**src/rtl/kf_choir_consensus_v2.sv**
```systemverilog
// kf_choir_consensus_v2: weighted-majority consensus over N_LANES lane beats.
// Two-stage pipeline (W1 per bit, then result/margin) with stall-all backpressure,
// stream-level low-confidence counter and a held summary handshake.
// Optional per-lane dissent counters: define KF_CHOIR_LANE_STATS_EN.
module kf_choir_consensus_v2 #(
    parameter int N_LANES  = 16,
    parameter int BEAT_W   = 8,
    parameter int WEIGHT_W = 4,
    parameter int CNT_W    = 14,
    localparam int SUM_W   = $clog2(N_LANES * (2 ** WEIGHT_W - 1) + 1)
) (
    input  logic                        clk,
    input  logic                        rst_n,
    input  logic                        in_valid,
    output logic                        in_ready,
    input  logic                        in_last,
    input  logic [N_LANES*BEAT_W-1:0]   lane_bits,
    input  logic [N_LANES-1:0]          lane_mask,
    input  logic [N_LANES*WEIGHT_W-1:0] lane_weight,
    input  logic                        tie_one,
    input  logic [SUM_W-1:0]            margin_thresh,
    input  logic [CNT_W-1:0]            escalate_limit,
    output logic                        out_valid,
    input  logic                        out_ready,
    output logic [BEAT_W-1:0]           out_bits,
    output logic [SUM_W-1:0]            out_min_margin,
    output logic                        out_last,
    output logic                        sum_valid,
    input  logic                        sum_ready,
    output logic [CNT_W-1:0]            sum_low_conf,
    output logic                        sum_escalate,
    output logic                        busy,
    output logic [N_LANES*CNT_W-1:0]    lane_dissent
);

    localparam int POP_W = $clog2(BEAT_W + 1);

    typedef enum logic [1:0] {StIdle, StStream, StDrain, StSummary} state_e;

    state_e                      state_q, state_d;
    logic [N_LANES-1:0]          mask_q;
    logic [N_LANES*WEIGHT_W-1:0] weight_q;
    logic                        tie_q;

    logic stall, advance, accept, first_beat;
    logic [N_LANES-1:0]          cfg_mask;
    logic [N_LANES*WEIGHT_W-1:0] cfg_weight;

    logic [SUM_W-1:0] w1_d [BEAT_W];
    logic [SUM_W-1:0] s1_w1_q [BEAT_W];
    logic             s1_valid_q, s1_last_q;

    logic [SUM_W-1:0]  wt;
    logic [BEAT_W-1:0] res_d;
    logic [SUM_W-1:0]  min_d;
    logic [POP_W-1:0]  lowpop_d;

    logic              out_valid_q, out_last_q;
    logic [BEAT_W-1:0] out_bits_q;
    logic [SUM_W-1:0]  out_min_q;
    logic [CNT_W-1:0]  cnt_q, cnt_d;
    logic [CNT_W:0]    cnt_sum;

    assign stall      = out_valid_q && !out_ready;
    assign advance    = !stall;
    assign in_ready   = rst_n && !stall && (state_q == StIdle || state_q == StStream);
    assign accept     = in_valid && in_ready;
    assign first_beat = accept && (state_q == StIdle);

    // The first beat of a stream is processed with the config it presents.
    assign cfg_mask   = (state_q == StIdle) ? lane_mask : mask_q;
    assign cfg_weight = (state_q == StIdle) ? lane_weight : weight_q;

    // Stage-1 input: weighted sum of masked lanes voting 1, per bit.
    always_comb begin
        for (int b = 0; b < BEAT_W; b++) begin
            w1_d[b] = '0;
            for (int l = 0; l < N_LANES; l++) begin
                if (cfg_mask[l] && lane_bits[l*BEAT_W+b]) begin
                    w1_d[b] = w1_d[b] + SUM_W'(cfg_weight[l*WEIGHT_W +: WEIGHT_W]);
                end
            end
        end
    end

    // Stage-2 input: total weight, per-bit result/margin, min margin, low-confidence popcount.
    always_comb begin : stage2_comb
        logic [SUM_W:0]   two_w1;
        logic [SUM_W:0]   wt_x;
        logic [SUM_W:0]   diff;
        logic [SUM_W-1:0] mrg;
        wt = '0;
        for (int l = 0; l < N_LANES; l++) begin
            if (mask_q[l]) wt = wt + SUM_W'(weight_q[l*WEIGHT_W +: WEIGHT_W]);
        end
        res_d    = '0;
        min_d    = '1;
        lowpop_d = '0;
        wt_x     = {1'b0, wt};
        for (int b = 0; b < BEAT_W; b++) begin
            two_w1 = {s1_w1_q[b], 1'b0};
            if (two_w1 > wt_x) begin
                res_d[b] = 1'b1;
                diff     = two_w1 - wt_x;
            end else if (two_w1 < wt_x) begin
                res_d[b] = 1'b0;
                diff     = wt_x - two_w1;
            end else begin
                res_d[b] = tie_q;
                diff     = '0;
            end
            // No voting weight at all: force a 0 that is always low-confidence.
            if (wt == '0) begin
                res_d[b] = 1'b0;
                diff     = '0;
            end
            mrg = diff[SUM_W-1:0];
            if (mrg < min_d) min_d = mrg;
            if (wt == '0 || mrg < margin_thresh) lowpop_d = lowpop_d + POP_W'(1);
        end
    end

    // Saturating low-confidence accumulation.
    always_comb begin
        cnt_sum = {1'b0, cnt_q} + (CNT_W+1)'(lowpop_d);
        cnt_d   = cnt_sum[CNT_W] ? '1 : cnt_sum[CNT_W-1:0];
    end

    // Stream FSM next state.
    always_comb begin
        state_d = state_q;
        unique case (state_q)
            StIdle:    if (accept) state_d = in_last ? StDrain : StStream;
            StStream:  if (accept && in_last) state_d = StDrain;
            StDrain:   if (out_valid_q && out_ready && out_last_q) state_d = StSummary;
            StSummary: if (sum_ready) state_d = StIdle;
            default:   state_d = StIdle;
        endcase
    end

    // State, latched config, pipeline stages and the stream counter.
    always_ff @(posedge clk or negedge rst_n) begin
        if (!rst_n) begin
            state_q     <= StIdle;
            mask_q      <= '0;
            weight_q    <= '0;
            tie_q       <= 1'b0;
            s1_valid_q  <= 1'b0;
            s1_last_q   <= 1'b0;
            s1_w1_q     <= '{default: '0};
            out_valid_q <= 1'b0;
            out_last_q  <= 1'b0;
            out_bits_q  <= '0;
            out_min_q   <= '0;
            cnt_q       <= '0;
        end else begin
            state_q <= state_d;
            if (first_beat) begin
                mask_q   <= lane_mask;
                weight_q <= lane_weight;
                tie_q    <= tie_one;
            end
            if (advance) begin
                s1_valid_q <= accept;
                if (accept) begin
                    s1_w1_q   <= w1_d;
                    s1_last_q <= in_last;
                end
                out_valid_q <= s1_valid_q;
                if (s1_valid_q) begin
                    out_bits_q <= res_d;
                    out_min_q  <= min_d;
                    out_last_q <= s1_last_q;
                end
            end
            if (first_beat) begin
                cnt_q <= '0;
            end else if (advance && s1_valid_q) begin
                cnt_q <= cnt_d;
            end
        end
    end

    assign out_valid      = out_valid_q;
    assign out_bits       = out_bits_q;
    assign out_min_margin = out_min_q;
    assign out_last       = out_last_q;
    assign sum_valid      = (state_q == StSummary);
    assign sum_low_conf   = cnt_q;
    assign sum_escalate   = (cnt_q > escalate_limit);
    assign busy           = (state_q != StIdle);

`ifdef KF_CHOIR_LANE_STATS_EN
    logic [N_LANES*BEAT_W-1:0] s1_lanes_q, s2_lanes_q;
    logic [CNT_W-1:0]          dissent_q [N_LANES];
    logic [CNT_W-1:0]          dissent_d [N_LANES];

    // Per-lane saturating dissent against the beat currently leaving stage 2.
    always_comb begin : dissent_comb
        logic [POP_W-1:0] pop;
        logic [CNT_W:0]   acc;
        for (int l = 0; l < N_LANES; l++) begin
            pop = '0;
            for (int b = 0; b < BEAT_W; b++) begin
                pop = pop + POP_W'(s2_lanes_q[l*BEAT_W+b] ^ out_bits_q[b]);
            end
            acc          = {1'b0, dissent_q[l]} + (CNT_W+1)'(pop);
            dissent_d[l] = acc[CNT_W] ? '1 : acc[CNT_W-1:0];
        end
    end

    // Lane bits ride alongside the pipeline; counters update on output handshake.
    always_ff @(posedge clk or negedge rst_n) begin
        if (!rst_n) begin
            s1_lanes_q <= '0;
            s2_lanes_q <= '0;
            dissent_q  <= '{default: '0};
        end else begin
            if (accept) s1_lanes_q <= lane_bits;
            if (advance && s1_valid_q) s2_lanes_q <= s1_lanes_q;
            if (first_beat) begin
                dissent_q <= '{default: '0};
            end else if (out_valid_q && out_ready) begin
                for (int l = 0; l < N_LANES; l++) begin
                    if (mask_q[l]) dissent_q[l] <= dissent_d[l];
                end
            end
        end
    end

    // Flatten counters onto the output bus.
    always_comb begin
        for (int l = 0; l < N_LANES; l++) lane_dissent[l*CNT_W +: CNT_W] = dissent_q[l];
    end
`else
    assign lane_dissent = '0;
`endif

endmodule

```
**config.mk**
```make
export PLATFORM = ihp-sg13g2
export DESIGN_NAME = kf_choir_consensus_v2
export DESIGN_NICKNAME = d
export VERILOG_FILES = /design/src/rtl/kf_choir_consensus_v2.sv
export SDC_FILE = /design/constraint.sdc
export NUM_CORES = 2
export LEC_CHECK = 0
export ABC_AREA = 1
export ABC_CLOCK_PERIOD_IN_PS = 29200
export BUFFER_PORTS_ARGS = -buffer_cell sg13g2_buf_2
export CAP_MARGIN = 20
export CORE_MARGIN = 25
export CORE_UTILIZATION = 28
export DETAILED_ROUTE_END_ITERATION = 7
export PLACE_DENSITY_LB_ADDON = 0.25
export SLEW_MARGIN = 25
export SYNTH_ARGS = -nofsm -noshare
export SYNTH_HDL_FRONTEND = slang
export SYNTH_SLANG_ARGS = --single-unit
```
**constraint.sdc**
```tcl
create_clock -name clk -period 29.2 [get_ports clk]
set_input_delay 2.92 -clock clk [delete_from_list [all_inputs] [get_ports clk]]
set_output_delay 2.92 -clock clk [all_outputs]
set_load 0.03 [all_outputs]
```
**ihp-sg13g2_excerpts/config.mk**
```make
# Some lines of ihp-sg13g2/config.mk
# The design's config.mk overrides what is set with ?=.
export DONT_USE_CELLS += \
sg13g2_lgcp_1 \
sg13g2_sighold \
sg13g2_slgcp_1 \
sg13g2_dfrbp_2
export IO_PLACER_V ?= Metal2
export IO_PLACER_H ?= Metal3
export CORE_MARGIN ?= 17.5
export PLACE_DENSITY ?= 0.65
export MIN_ROUTING_LAYER    ?= Metal2
export MAX_ROUTING_LAYER    ?= Metal5
```
**ihp-sg13g2_excerpts/tech.lef**
```lef
# Some lines of ihp-sg13g2/lef/sg13g2_tech.lef
LAYER Metal2
  TYPE ROUTING ;
  DIRECTION VERTICAL ;
  PITCH 0.48 ;
  WIDTH 0.20 ;
END Metal2
LAYER Metal3
  TYPE ROUTING ;
  DIRECTION HORIZONTAL ;
  PITCH 0.42 ;
  WIDTH 0.20 ;
END Metal3
LAYER Metal4
  TYPE ROUTING ;
  DIRECTION VERTICAL ;
  PITCH 0.48 ;
  WIDTH 0.20 ;
END Metal4
LAYER Metal5
  TYPE ROUTING ;
  DIRECTION HORIZONTAL ;
  PITCH 0.42 ;
  WIDTH 0.20 ;
END Metal5
# Some lines of ihp-sg13g2/lef/sg13g2_stdcell.lef
SITE CoreSite
  CLASS CORE ;
  SIZE 0.48 BY 3.78 ;
END CoreSite
```
**ihp-sg13g2_excerpts/setRC.tcl**
```tcl
# Some lines of ihp-sg13g2/setRC.tcl
# kohm/um and pF/um, for estimates until the routed wires are extracted.
set_layer_rc -layer Metal2 -resistance 2.53519E-03 -capacitance 1.69121E-04
set_layer_rc -layer Metal3 -resistance 1.54329E-03 -capacitance 1.82832E-04
set_layer_rc -layer Metal4 -resistance 6.31424E-04 -capacitance 1.66454E-04
set_layer_rc -layer Metal5 -resistance 6.84051E-04 -capacitance 8.57431E-05
set_wire_rc -signal -resistance 2.07259E-03 -capacitance 1.73072E-04
set_wire_rc -clock -resistance 2.48603E-03 -capacitance 1.44812E-04
```
**ihp-sg13g2_excerpts/cells.lib**
```liberty
/* Excerpt of the cell library that the flow read, with its values unchanged. Cells: for some kinds
   of gate, the type with the most instances after synthesis. Some cells of the worst setup path
   after layout are included. Delay tables are given for some arcs of that path. Other cells,
   attributes and tables are omitted. */
/* ihp-sg13g2/lib/sg13g2_stdcell_typ_1p20V_25C.lib */
library (sg13g2_stdcell_typ_1p20V_25C) {
  delay_model : table_lookup;
  capacitive_load_unit (1,pf);
  leakage_power_unit : "1pW";
  time_unit : "1ns";
  voltage_unit : "1V";
  input_threshold_pct_fall : 50;
  input_threshold_pct_rise : 50;
  nom_temperature : 25;
  nom_voltage : 1.2;
  output_threshold_pct_fall : 50;
  output_threshold_pct_rise : 50;
  slew_lower_threshold_pct_fall : 20;
  slew_lower_threshold_pct_rise : 20;
  slew_upper_threshold_pct_fall : 80;
  slew_upper_threshold_pct_rise : 80;
  operating_conditions (sg13g2_stdcell_typ_1p20V_25C) {
    process : 1;
    temperature : 25;
    voltage : 1.2;
  }
  lu_table_template (TIMING_DELAY_7x7ds1) {
    variable_1 : input_net_transition;
    variable_2 : total_output_net_capacitance;
  }
  cell (sg13g2_buf_1) {
    area : 7.2576;
    pin (X) {
      direction : "output";
      function : "A";
      timing () {
        related_pin : "A";
        timing_sense : positive_unate;
        timing_type : combinational;
        cell_rise (TIMING_DELAY_7x7ds1) {
          index_1 ("0.0186, 0.0966, 0.174, 0.3294, 0.6408, 1.263, 2.5074");
          index_2 ("0.001, 0.0234, 0.039, 0.0648, 0.108, 0.18, 0.3");
          values ( \
            "0.0497009, 0.115315, 0.158891, 0.230819, 0.350969, 0.551218, 0.884669", \
            "0.0829743, 0.149228, 0.192875, 0.26469, 0.385024, 0.585176, 0.91895", \
            "0.103788, 0.170779, 0.214343, 0.286279, 0.406452, 0.606907, 0.940268", \
            "0.132908, 0.202704, 0.246186, 0.317797, 0.437829, 0.63809, 0.971759", \
            "0.172056, 0.249008, 0.292117, 0.363637, 0.483223, 0.683356, 1.01661", \
            "0.224761, 0.315172, 0.358203, 0.429152, 0.5489, 0.747993, 1.08054", \
            "0.295565, 0.406667, 0.45348, 0.525325, 0.64542, 0.845755, 1.1786" \
          );
        }
      }
    }
    pin (A) {
      direction : "input";
      capacitance : 0.00226339;
    }
  }
  cell (sg13g2_nand2_1) {
    area : 7.2576;
    cell_leakage_power : 81.2456;
    pin (Y) {
      direction : "output";
      function : "!(A*B)";
      timing () {
        related_pin : "B";
        timing_sense : negative_unate;
        timing_type : combinational;
        cell_rise (TIMING_DELAY_7x7ds1) {
          index_1 ("0.0186, 0.0966, 0.174, 0.3294, 0.6408, 1.263, 2.5074");
          index_2 ("0.001, 0.0234, 0.039, 0.0648, 0.108, 0.18, 0.3");
          values ( \
            "0.0264791, 0.090237, 0.133536, 0.204924, 0.324401, 0.523744, 0.855106", \
            "0.0522366, 0.133473, 0.178013, 0.249646, 0.36911, 0.568743, 0.899858", \
            "0.0659379, 0.1681, 0.217453, 0.29175, 0.411651, 0.610547, 0.942475", \
            "0.0840519, 0.222351, 0.284003, 0.369849, 0.497313, 0.699015, 1.03054", \
            "0.106256, 0.301444, 0.384298, 0.495999, 0.649235, 0.869541, 1.20945", \
            "0.131124, 0.403961, 0.522651, 0.673976, 0.877915, 1.15026, 1.53505", \
            "0.154918, 0.530652, 0.699457, 0.919187, 1.20134, 1.57142, 2.06205" \
          );
        }
      }
    }
    pin (A) {
      direction : "input";
      capacitance : 0.00288593;
    }
    pin (B) {
      direction : "input";
      capacitance : 0.00297812;
    }
  }
  cell (sg13g2_nor2_1) {
    area : 7.2576;
    cell_leakage_power : 82.9235;
    pin (Y) {
      direction : "output";
      function : "!(A+B)";
    }
    pin (A) {
      direction : "input";
      capacitance : 0.00304068;
    }
    pin (B) {
      direction : "input";
      capacitance : 0.00291906;
    }
  }
  cell (sg13g2_o21ai_1) {
    area : 9.072;
    cell_leakage_power : 126.64;
    pin (Y) {
      direction : "output";
      function : "!((A1+A2)*B1)";
      timing () {
        related_pin : "A2";
        timing_sense : negative_unate;
        timing_type : combinational;
        cell_rise (TIMING_DELAY_7x7ds1) {
          index_1 ("0.0186, 0.0966, 0.174, 0.3294, 0.6408, 1.263, 2.5074");
          index_2 ("0.001, 0.0234, 0.039, 0.0648, 0.108, 0.18, 0.3");
          values ( \
            "0.0584838, 0.216364, 0.323736, 0.501108, 0.797254, 1.29094, 2.11355", \
            "0.0878974, 0.251992, 0.359716, 0.537206, 0.834034, 1.32767, 2.1505", \
            "0.108542, 0.286795, 0.394957, 0.572486, 0.869307, 1.3633, 2.186", \
            "0.138326, 0.351492, 0.466028, 0.646014, 0.942668, 1.43697, 2.25916", \
            "0.182284, 0.454787, 0.590403, 0.787454, 1.09313, 1.58775, 2.4096", \
            "0.246029, 0.602823, 0.773941, 1.01491, 1.36082, 1.8818, 2.7062", \
            "0.341258, 0.812032, 1.03885, 1.34698, 1.78162, 2.39048, 3.28783" \
          );
        }
      }
    }
    pin (A1) {
      direction : "input";
      capacitance : 0.00337155;
    }
    pin (A2) {
      direction : "input";
      capacitance : 0.0033406;
    }
    pin (B1) {
      direction : "input";
      capacitance : 0.00320963;
    }
  }
}
```
# Yosys cells after proc, flatten, opt, wreduce, memory -nomap -nowiden
# Cells that the tools add are included.
# word_totals
register_bits	181
latchBits	0
ramBits	0
mem_bits_ro	0
in_bits	237
word_cells	593
memories	0
# classes
n_addsub	159
n_mul	0
n_div	0
magnitude_cmp	33
eq_ne	7
shifts	0
muxes	219
n_bitwise	1
n_reduce_logical	155
# op_table
op	n
$mux 8	167
$add 8x4->8	135
$logic_and 1x1->1	137
$sub 8x8->8	16
$lt 8x8->1	15
$gt 9x8->1	8
$lt 9x8->1	8
$mux 4	16
$mux 64	1
$mux 14	3
$add 4x1->4 const B	7
$mux 1	25
$mux 16	1
$add 14x4->15	1
$gt 14x14->1	1
$mux 2	5
$logic_or 1x1->1	9
$logic_not 8->1	1
$lt 8x8->1 const B	1
$pmux 2 s4	1
$eq 2x2->1 const B	2
$ne 2x1->1 const B	2
$ne 2x2->1 const B	2
$reduce_and 2->1	2
other kinds (6)	8

# Longest topological paths before layout
# depth
ltp_word	56
ltp_mapped	175

# Worst setup path before layout
# No wires, ideal clock.
# synth_path
path_type	reg-to-reg
startpoint	reg mask_q[0]
endpoint	reg out_min_q[1], in the netlist out_min_margin[1]
arrival_time_ps	9820
t_required_ps	29083
path_slack_ps	19262
path_stages_with_launch	156
path_buffers	13
period_less_slack_ps	9938
cell_sequence	dfrbpq_1 buf_16 nand3_1 buf_4 nand2_1 nand2_2 nand3_1 nand3_1 a21oi_2 inv_2 nand2_1 nand3_1 nand2_2 nand2_2 nand2_2 inv_1 nand2_1 nand3_1 (+120 left out) nand2_2 nand2_2 nand2_2 nand2_2 nand2_2 buf_8 o21ai_1 nor2_1 nor2_2 nand2_2 nand2_2 nand2_2 nand2_2 buf_8 nand2_2 nand2_1 nand3_1 nand2_2
# synth_via
elab_chain_cells	51
elab_cells_between_ends	104
cone_classes	31 x add/sub; 24 x order compare; 48 x mux; 1 x reduce/logical
# synth_lines
item	line_no	source
start: declaration	41	logic [N_LANES-1:0] mask_q;
start signal: assignment	159	mask_q <= lane_mask;
$mux 4 (*)	94	if (mask_q[l]) wt = wt + SUM_W'(weight_q[l*WEIGHT_W +: WEIGHT_W]);
$add 8x4->8	94	
$mux 8 (*)	94	
$add 8x4->8	94	
$mux 8 (*)	94	
$add 8x4->8	94	
$mux 8 (*)	94	
$add 8x4->8	94	
(+35 left out)	--	
$lt 8x8->1	118	if (mrg < min_d) min_d = mrg;
$mux 8	118	
$lt 8x8->1	118	
$mux 8	118	
$lt 8x8->1	118	
$mux 8	118	
$lt 8x8->1	118	
$mux 8 (*)	118	
end signal: assignment	172	out_min_q <= min_d;
end: declaration	60	logic [SUM_W-1:0] out_min_q;
# Every way passes the cells marked *; elsewhere a longest branch is shown, timed or not.
# A chain may end at the register's enable or synchronous reset.

# Worst setup path after layout
# Ends and elaborated chain as after synthesis.

# The excerpt's cells in the synthesized netlist
# synth_cell_usage
cell	n	total_area_um2
nand2_1	1526	11075.1
nor2_1	756	5486.7
o21ai_1	675	6123.6
buf_1	472	3425.6
types not in the excerpt (37)	4074	48723.7
total	7503	74834.7

# Cell delays on the worst setup path of the routed design
# Extracted parasitics: loads include the wires, and delays are computed at the effective capacitance, not at the whole load.
# layout_path_start
path_type	reg-to-reg
launch_clk_at_ns	0.3140
# layout_path_arcs
cell	arc	edge_in_out	wire_delay_in_ns	in_slew_ns	output_load_pF	cell_delay_ns
dfrbpq_1	CLK -> Q	rise -> rise	0.0000	0.0223	0.0155	0.2002
buf_1	A -> X	rise -> rise	0.0001	0.0710	0.0346	0.1692
nand3_1	A -> Y	rise -> fall	0.0003	0.1465	0.0161	0.1876
nand2_1	B -> Y	fall -> rise	0.0002	0.1667	0.0066	0.0895
nand2_2	A -> Y	rise -> fall	0.0000	0.0651	0.0075	0.0562
nand3_1	A -> Y	fall -> rise	0.0000	0.0416	0.0072	0.0516
nand3_1	A -> Y	rise -> fall	0.0000	0.0645	0.0153	0.1500
a21oi_2	A1 -> Y	fall -> rise	0.0002	0.1483	0.0148	0.1219
inv_2	A -> Y	rise -> fall	0.0002	0.0872	0.0035	0.0365
nand2_1	B -> Y	fall -> rise	0.0000	0.0234	0.0083	0.0492
nand2_1	A -> Y	rise -> fall	0.0001	0.0469	0.0051	0.0567
nand2_1	A -> Y	fall -> rise	0.0000	0.0461	0.0109	0.0620
(+118 left out)	--	--	--	--	--	--
buf_1	A -> X	fall -> fall	0.0000	0.0392	0.0434	0.1615
o21ai_1	A2 -> Y	fall -> rise	0.0004	0.1390	0.0125	0.1873
nor2_1	B -> Y	rise -> fall	0.0001	0.1639	0.0065	0.0766
nor2_2	B -> Y	fall -> rise	0.0001	0.0520	0.0065	0.0580
nand2_2	B -> Y	rise -> fall	0.0000	0.0491	0.0072	0.0570
nand2_2	A -> Y	fall -> rise	0.0001	0.0354	0.0066	0.0331
nand2_2	A -> Y	rise -> fall	0.0001	0.0391	0.0071	0.0474
nand2_2	A -> Y	fall -> rise	0.0001	0.0387	0.0297	0.0703
nand2_2	A -> Y	rise -> fall	0.0004	0.0808	0.0361	0.1339
nand2_1	A -> Y	fall -> rise	0.0004	0.1335	0.0036	0.0601
nand3_1	A -> Y	rise -> fall	0.0000	0.0608	0.0063	0.0914
nand2_2	A -> Y	fall -> rise	0.0001	0.0836	0.0025	0.0387
# layout_capture
arrival_time_ns	12.4181
t_required_ns	29.3893
path_slack_ns	16.9712

==> summary.md <==
| Metric | Value |
|---|---|
| Status | `finished, violations left` |
| Failing checks | `fanout limit` |
| Global-route wire length before repair | `319000 um` |
| Initial antenna violation count | `2` |
| Syn Area/Cell | `9.97 um2` |
| Root buffer cell | `buf_16` |
| Crit path setup slack, layout | `16.97 ns` |
| Row count | `136` |
| Seq/Total Area, Yosys | `0.118` |
| Cell variety after synth | `41` |
| Vias in the first global route | `43970` |
| Period utilization | `0.419` |
| Pins Over Slew Limit | `0` |
| H-tree Lvls | `5` |
| IO Count | `497` |
| Crit path DAT | `12.42 ns` |
| CP top delay family | `simple AND/OR/NAND/NOR gates` |
| Metal2 Routed Length | `109000 um` |
| Multi-input logic area | `56500 um2` |
| CTS clk-pin slew, worst paths | `0.02 ns` |
| Post-synthesis cell count | `7503` |
| Leading area contributor after synthesis | `nand2_1` |
| Rel. slew slack | `0.724` |
| Synthesized flop and latch total | `181` |
| Final setup violation count | `0` |
| Via/cell ratio | `5.94` |
| Final hold violations | `0` |
| N_diodes | `0` |
| Initial Util | `0.282` |
| # nets final | `7954` |
| Area growth, synth to finish | `3.81%` |
| Yosys top cell area share | `0.148` |
| Fillers | `18971` |
| Tap cells | `0` |
| CTS Hold Bufs | `0` |
| RSZ-0062 raised after global routing | `no` |
| CTS buffer count | `49` |
| Core Util, Final | `0.293` |
| Nature of the critical path endpoint | `flop` |
| Total GRT Usage | `0.0857` |
| PortBufs | `272` |
| Max cap viols | `0` |
| DRC viols | `0` |
| Die W | `567 um` |
| Most used cell, CP | `nand2_2` |
| Synth top area cells | `nand2_1, xnor2_1, dfrbpq_1` |
| Critical path type | `reg2reg` |
| Skew-Pair Late Insertion Delay | `0.31 ns` |
| Fmax | `0.0818 GHz` |
| Global route overflow | `0` |
| CP peak stage delay | `0.30 ns` |
| Worst path bufs/invs | `5` |
| Post-Route WL | `220000 um` |
| Least-Margin Pin Slew | `0.692 ns` |
| Slowest CP cell | `buf_1` |
| Dpl hpwl | `195000 um` |
| DR vias | `45866` |
| Crit start category | `flop` |
| Router iterations before antenna repair | `5` |
| Maximum clock insertion buffer count | `3` |
| Routed length per instance | `28.5 um` |
| Clk_skew | `0.0145 ns` |
| Crit-path max FO | `8` |
| Post-CTS sizing | `0` |
| Total Neg Setup Slack | `0 ns` |
| DRT antenna net count | `0` |
| FF-to-FF setup slack | `16.97 ns` |
| Seq. cell area | `8870 um2` |
| Clk sink count | `181` |
| Core Region | `266000 um2` |
| WL Metal4 | `7530 um` |
| DIE AREA | `321000 um2` |
| Metal3 WL post-DR | `103000 um` |
| Post-place setup slack | `17.20 ns` |
| RD Place Congestion | `0.524` |
| Largest net degree at the start of global routing | `17` |
| Post-synthesis cell area | `74800 um2` |
| CTS tree | `done` |
| Die height | `567 um` |
| DRT iter0 DRCs | `2631` |
| Hold Crit Class | `reg2reg` |
| Max-fanout violation count | `1` |
| CP required | `29.39 ns` |
| Post-CTS Setup Bufs | `0` |
| Synth warnings | `1` |
| Layout cell share with drive strength beyond 1 | `0.0905` |
| Tmin final | `12.23 ns` |
area by class of cell:
cell class / instances / share of cell area
clock buffers: 49 / 0.0286
clock inverters: 11 / 0.000771
inverters: 743 / 0.0548
multi-input cells: 6018 / 0.728
flip-flops and latches: 181 / 0.114
tie cells: 224 / 0.0209
repair buffers: 500 / 0.0531
cell usage after synthesis (all sizes together):
master	count
xor2	231
a21oi	573
dfrbpq	181
xnor2	634
inv	743
a21o	81
buf	559
a22oi	102
and3	1
nor2	801
dlygate4sd2	1
nor3	59
o21ai	675
nand4	14
nand3	452
and4	1
tielo	1
mux2	6
and2	167
a221oi	10
nor4	5
or2	27
nand3b	19
nand2	1749
nand2b	255
nor2b	154
or3	2
per-layer routing:
metal | track usage | part of all wire | up-vias
Metal1 | - | - | 23905
Metal4 | 0.000692 | 0.034 | 8
Metal3 | 0.148 | 0.47 | 1069
Metal5 | 0 | 0.00040 | -
Metal2 | 0.198 | 0.50 | 20884
cell usage in the layout, fill, tap and decap left out, types with 24 or more instances in the layout:
cell,n
buf_2,272
a21oi_2,24
nand2_1,1526
nand2_2,223
tielo,224
or2_1,27
nand3_1,452
a22oi_1,102
dfrbpq_1,181
buf_16,49
nand2b_1,252
nor2b_1,151
xnor2_1,634
nor3_1,57
o21ai_1,675
a21oi_1,549
a21o_1,81
buf_1,228
inv_1,677
nor2_2,45
inv_2,58
and2_1,167
nor2_1,756
xor2_1,231
worst reg2reg max path, delay by kind of cell, from the launching register on:
kind	cells	stage delay, ns
and+or+nand+nor	127	10.13
AOI/OAI and AO/OA	9	1.03
buffers and inverters	5	0.81
DFF	1	0.20
metrics by stage:
| step | hold slack, ns | cells | cell area, um2 |
|---|---|---|---|
| finish | 0.287 | 7726 | 77700 |
| global route | 0.313 | 7726 | 77700 |
| CTS | 0.293 | 7726 | 77700 |
| detailed placement | 0.286 | 7666 | 75400 |
| global placement | 0.282 | 7666 | 75400 |
| floorplan | 0.268 | 7726 | 76500 |
state kept, by name, summed over array words and instances, names as in the netlist:
name / flops
s1_w1_q: 64
weight_q: 64
mask_q: 16
sum_low_conf: 14
out_bits: 8
out_min_margin: 8
state_q: 2
out_last: 1
out_valid: 1
s1_last_q: 1
s1_valid_q: 1
tie_q: 1
kinds of logic after synthesis:
kind of cell,after synthesis,synth area share
flip-flops,181,0.118
XOR/XNOR,865,0.168
buffers and inverters,1303,0.126
AO/OA/AOI/OAI,1441,0.184
AND/OR/NAND/NOR,3706,0.403
multiplexers,6,0.00148
other,1,0.0000970
final timing paths:
| kind | from | to | cells past startpoint |
|---|---|---|---|
| max | mask_q[0] | out_min_margin[1] | 141 |
| min | out_min_margin[3] | out_min_margin[3] | 2 |
| max reg2reg | mask_q[0] | out_min_margin[1] | 141 |
| min reg2reg | out_min_margin[3] | out_min_margin[3] | 2 |
| max in group asynchronous | rst_n | s1_w1_q[3] | 7 |
| min in group asynchronous | rst_n | weight_q[47] | 1 |
Power is left out: the tool's default activity adds up to more than one toggle a clock period on the data nets, which glitch-free logic cannot reach.
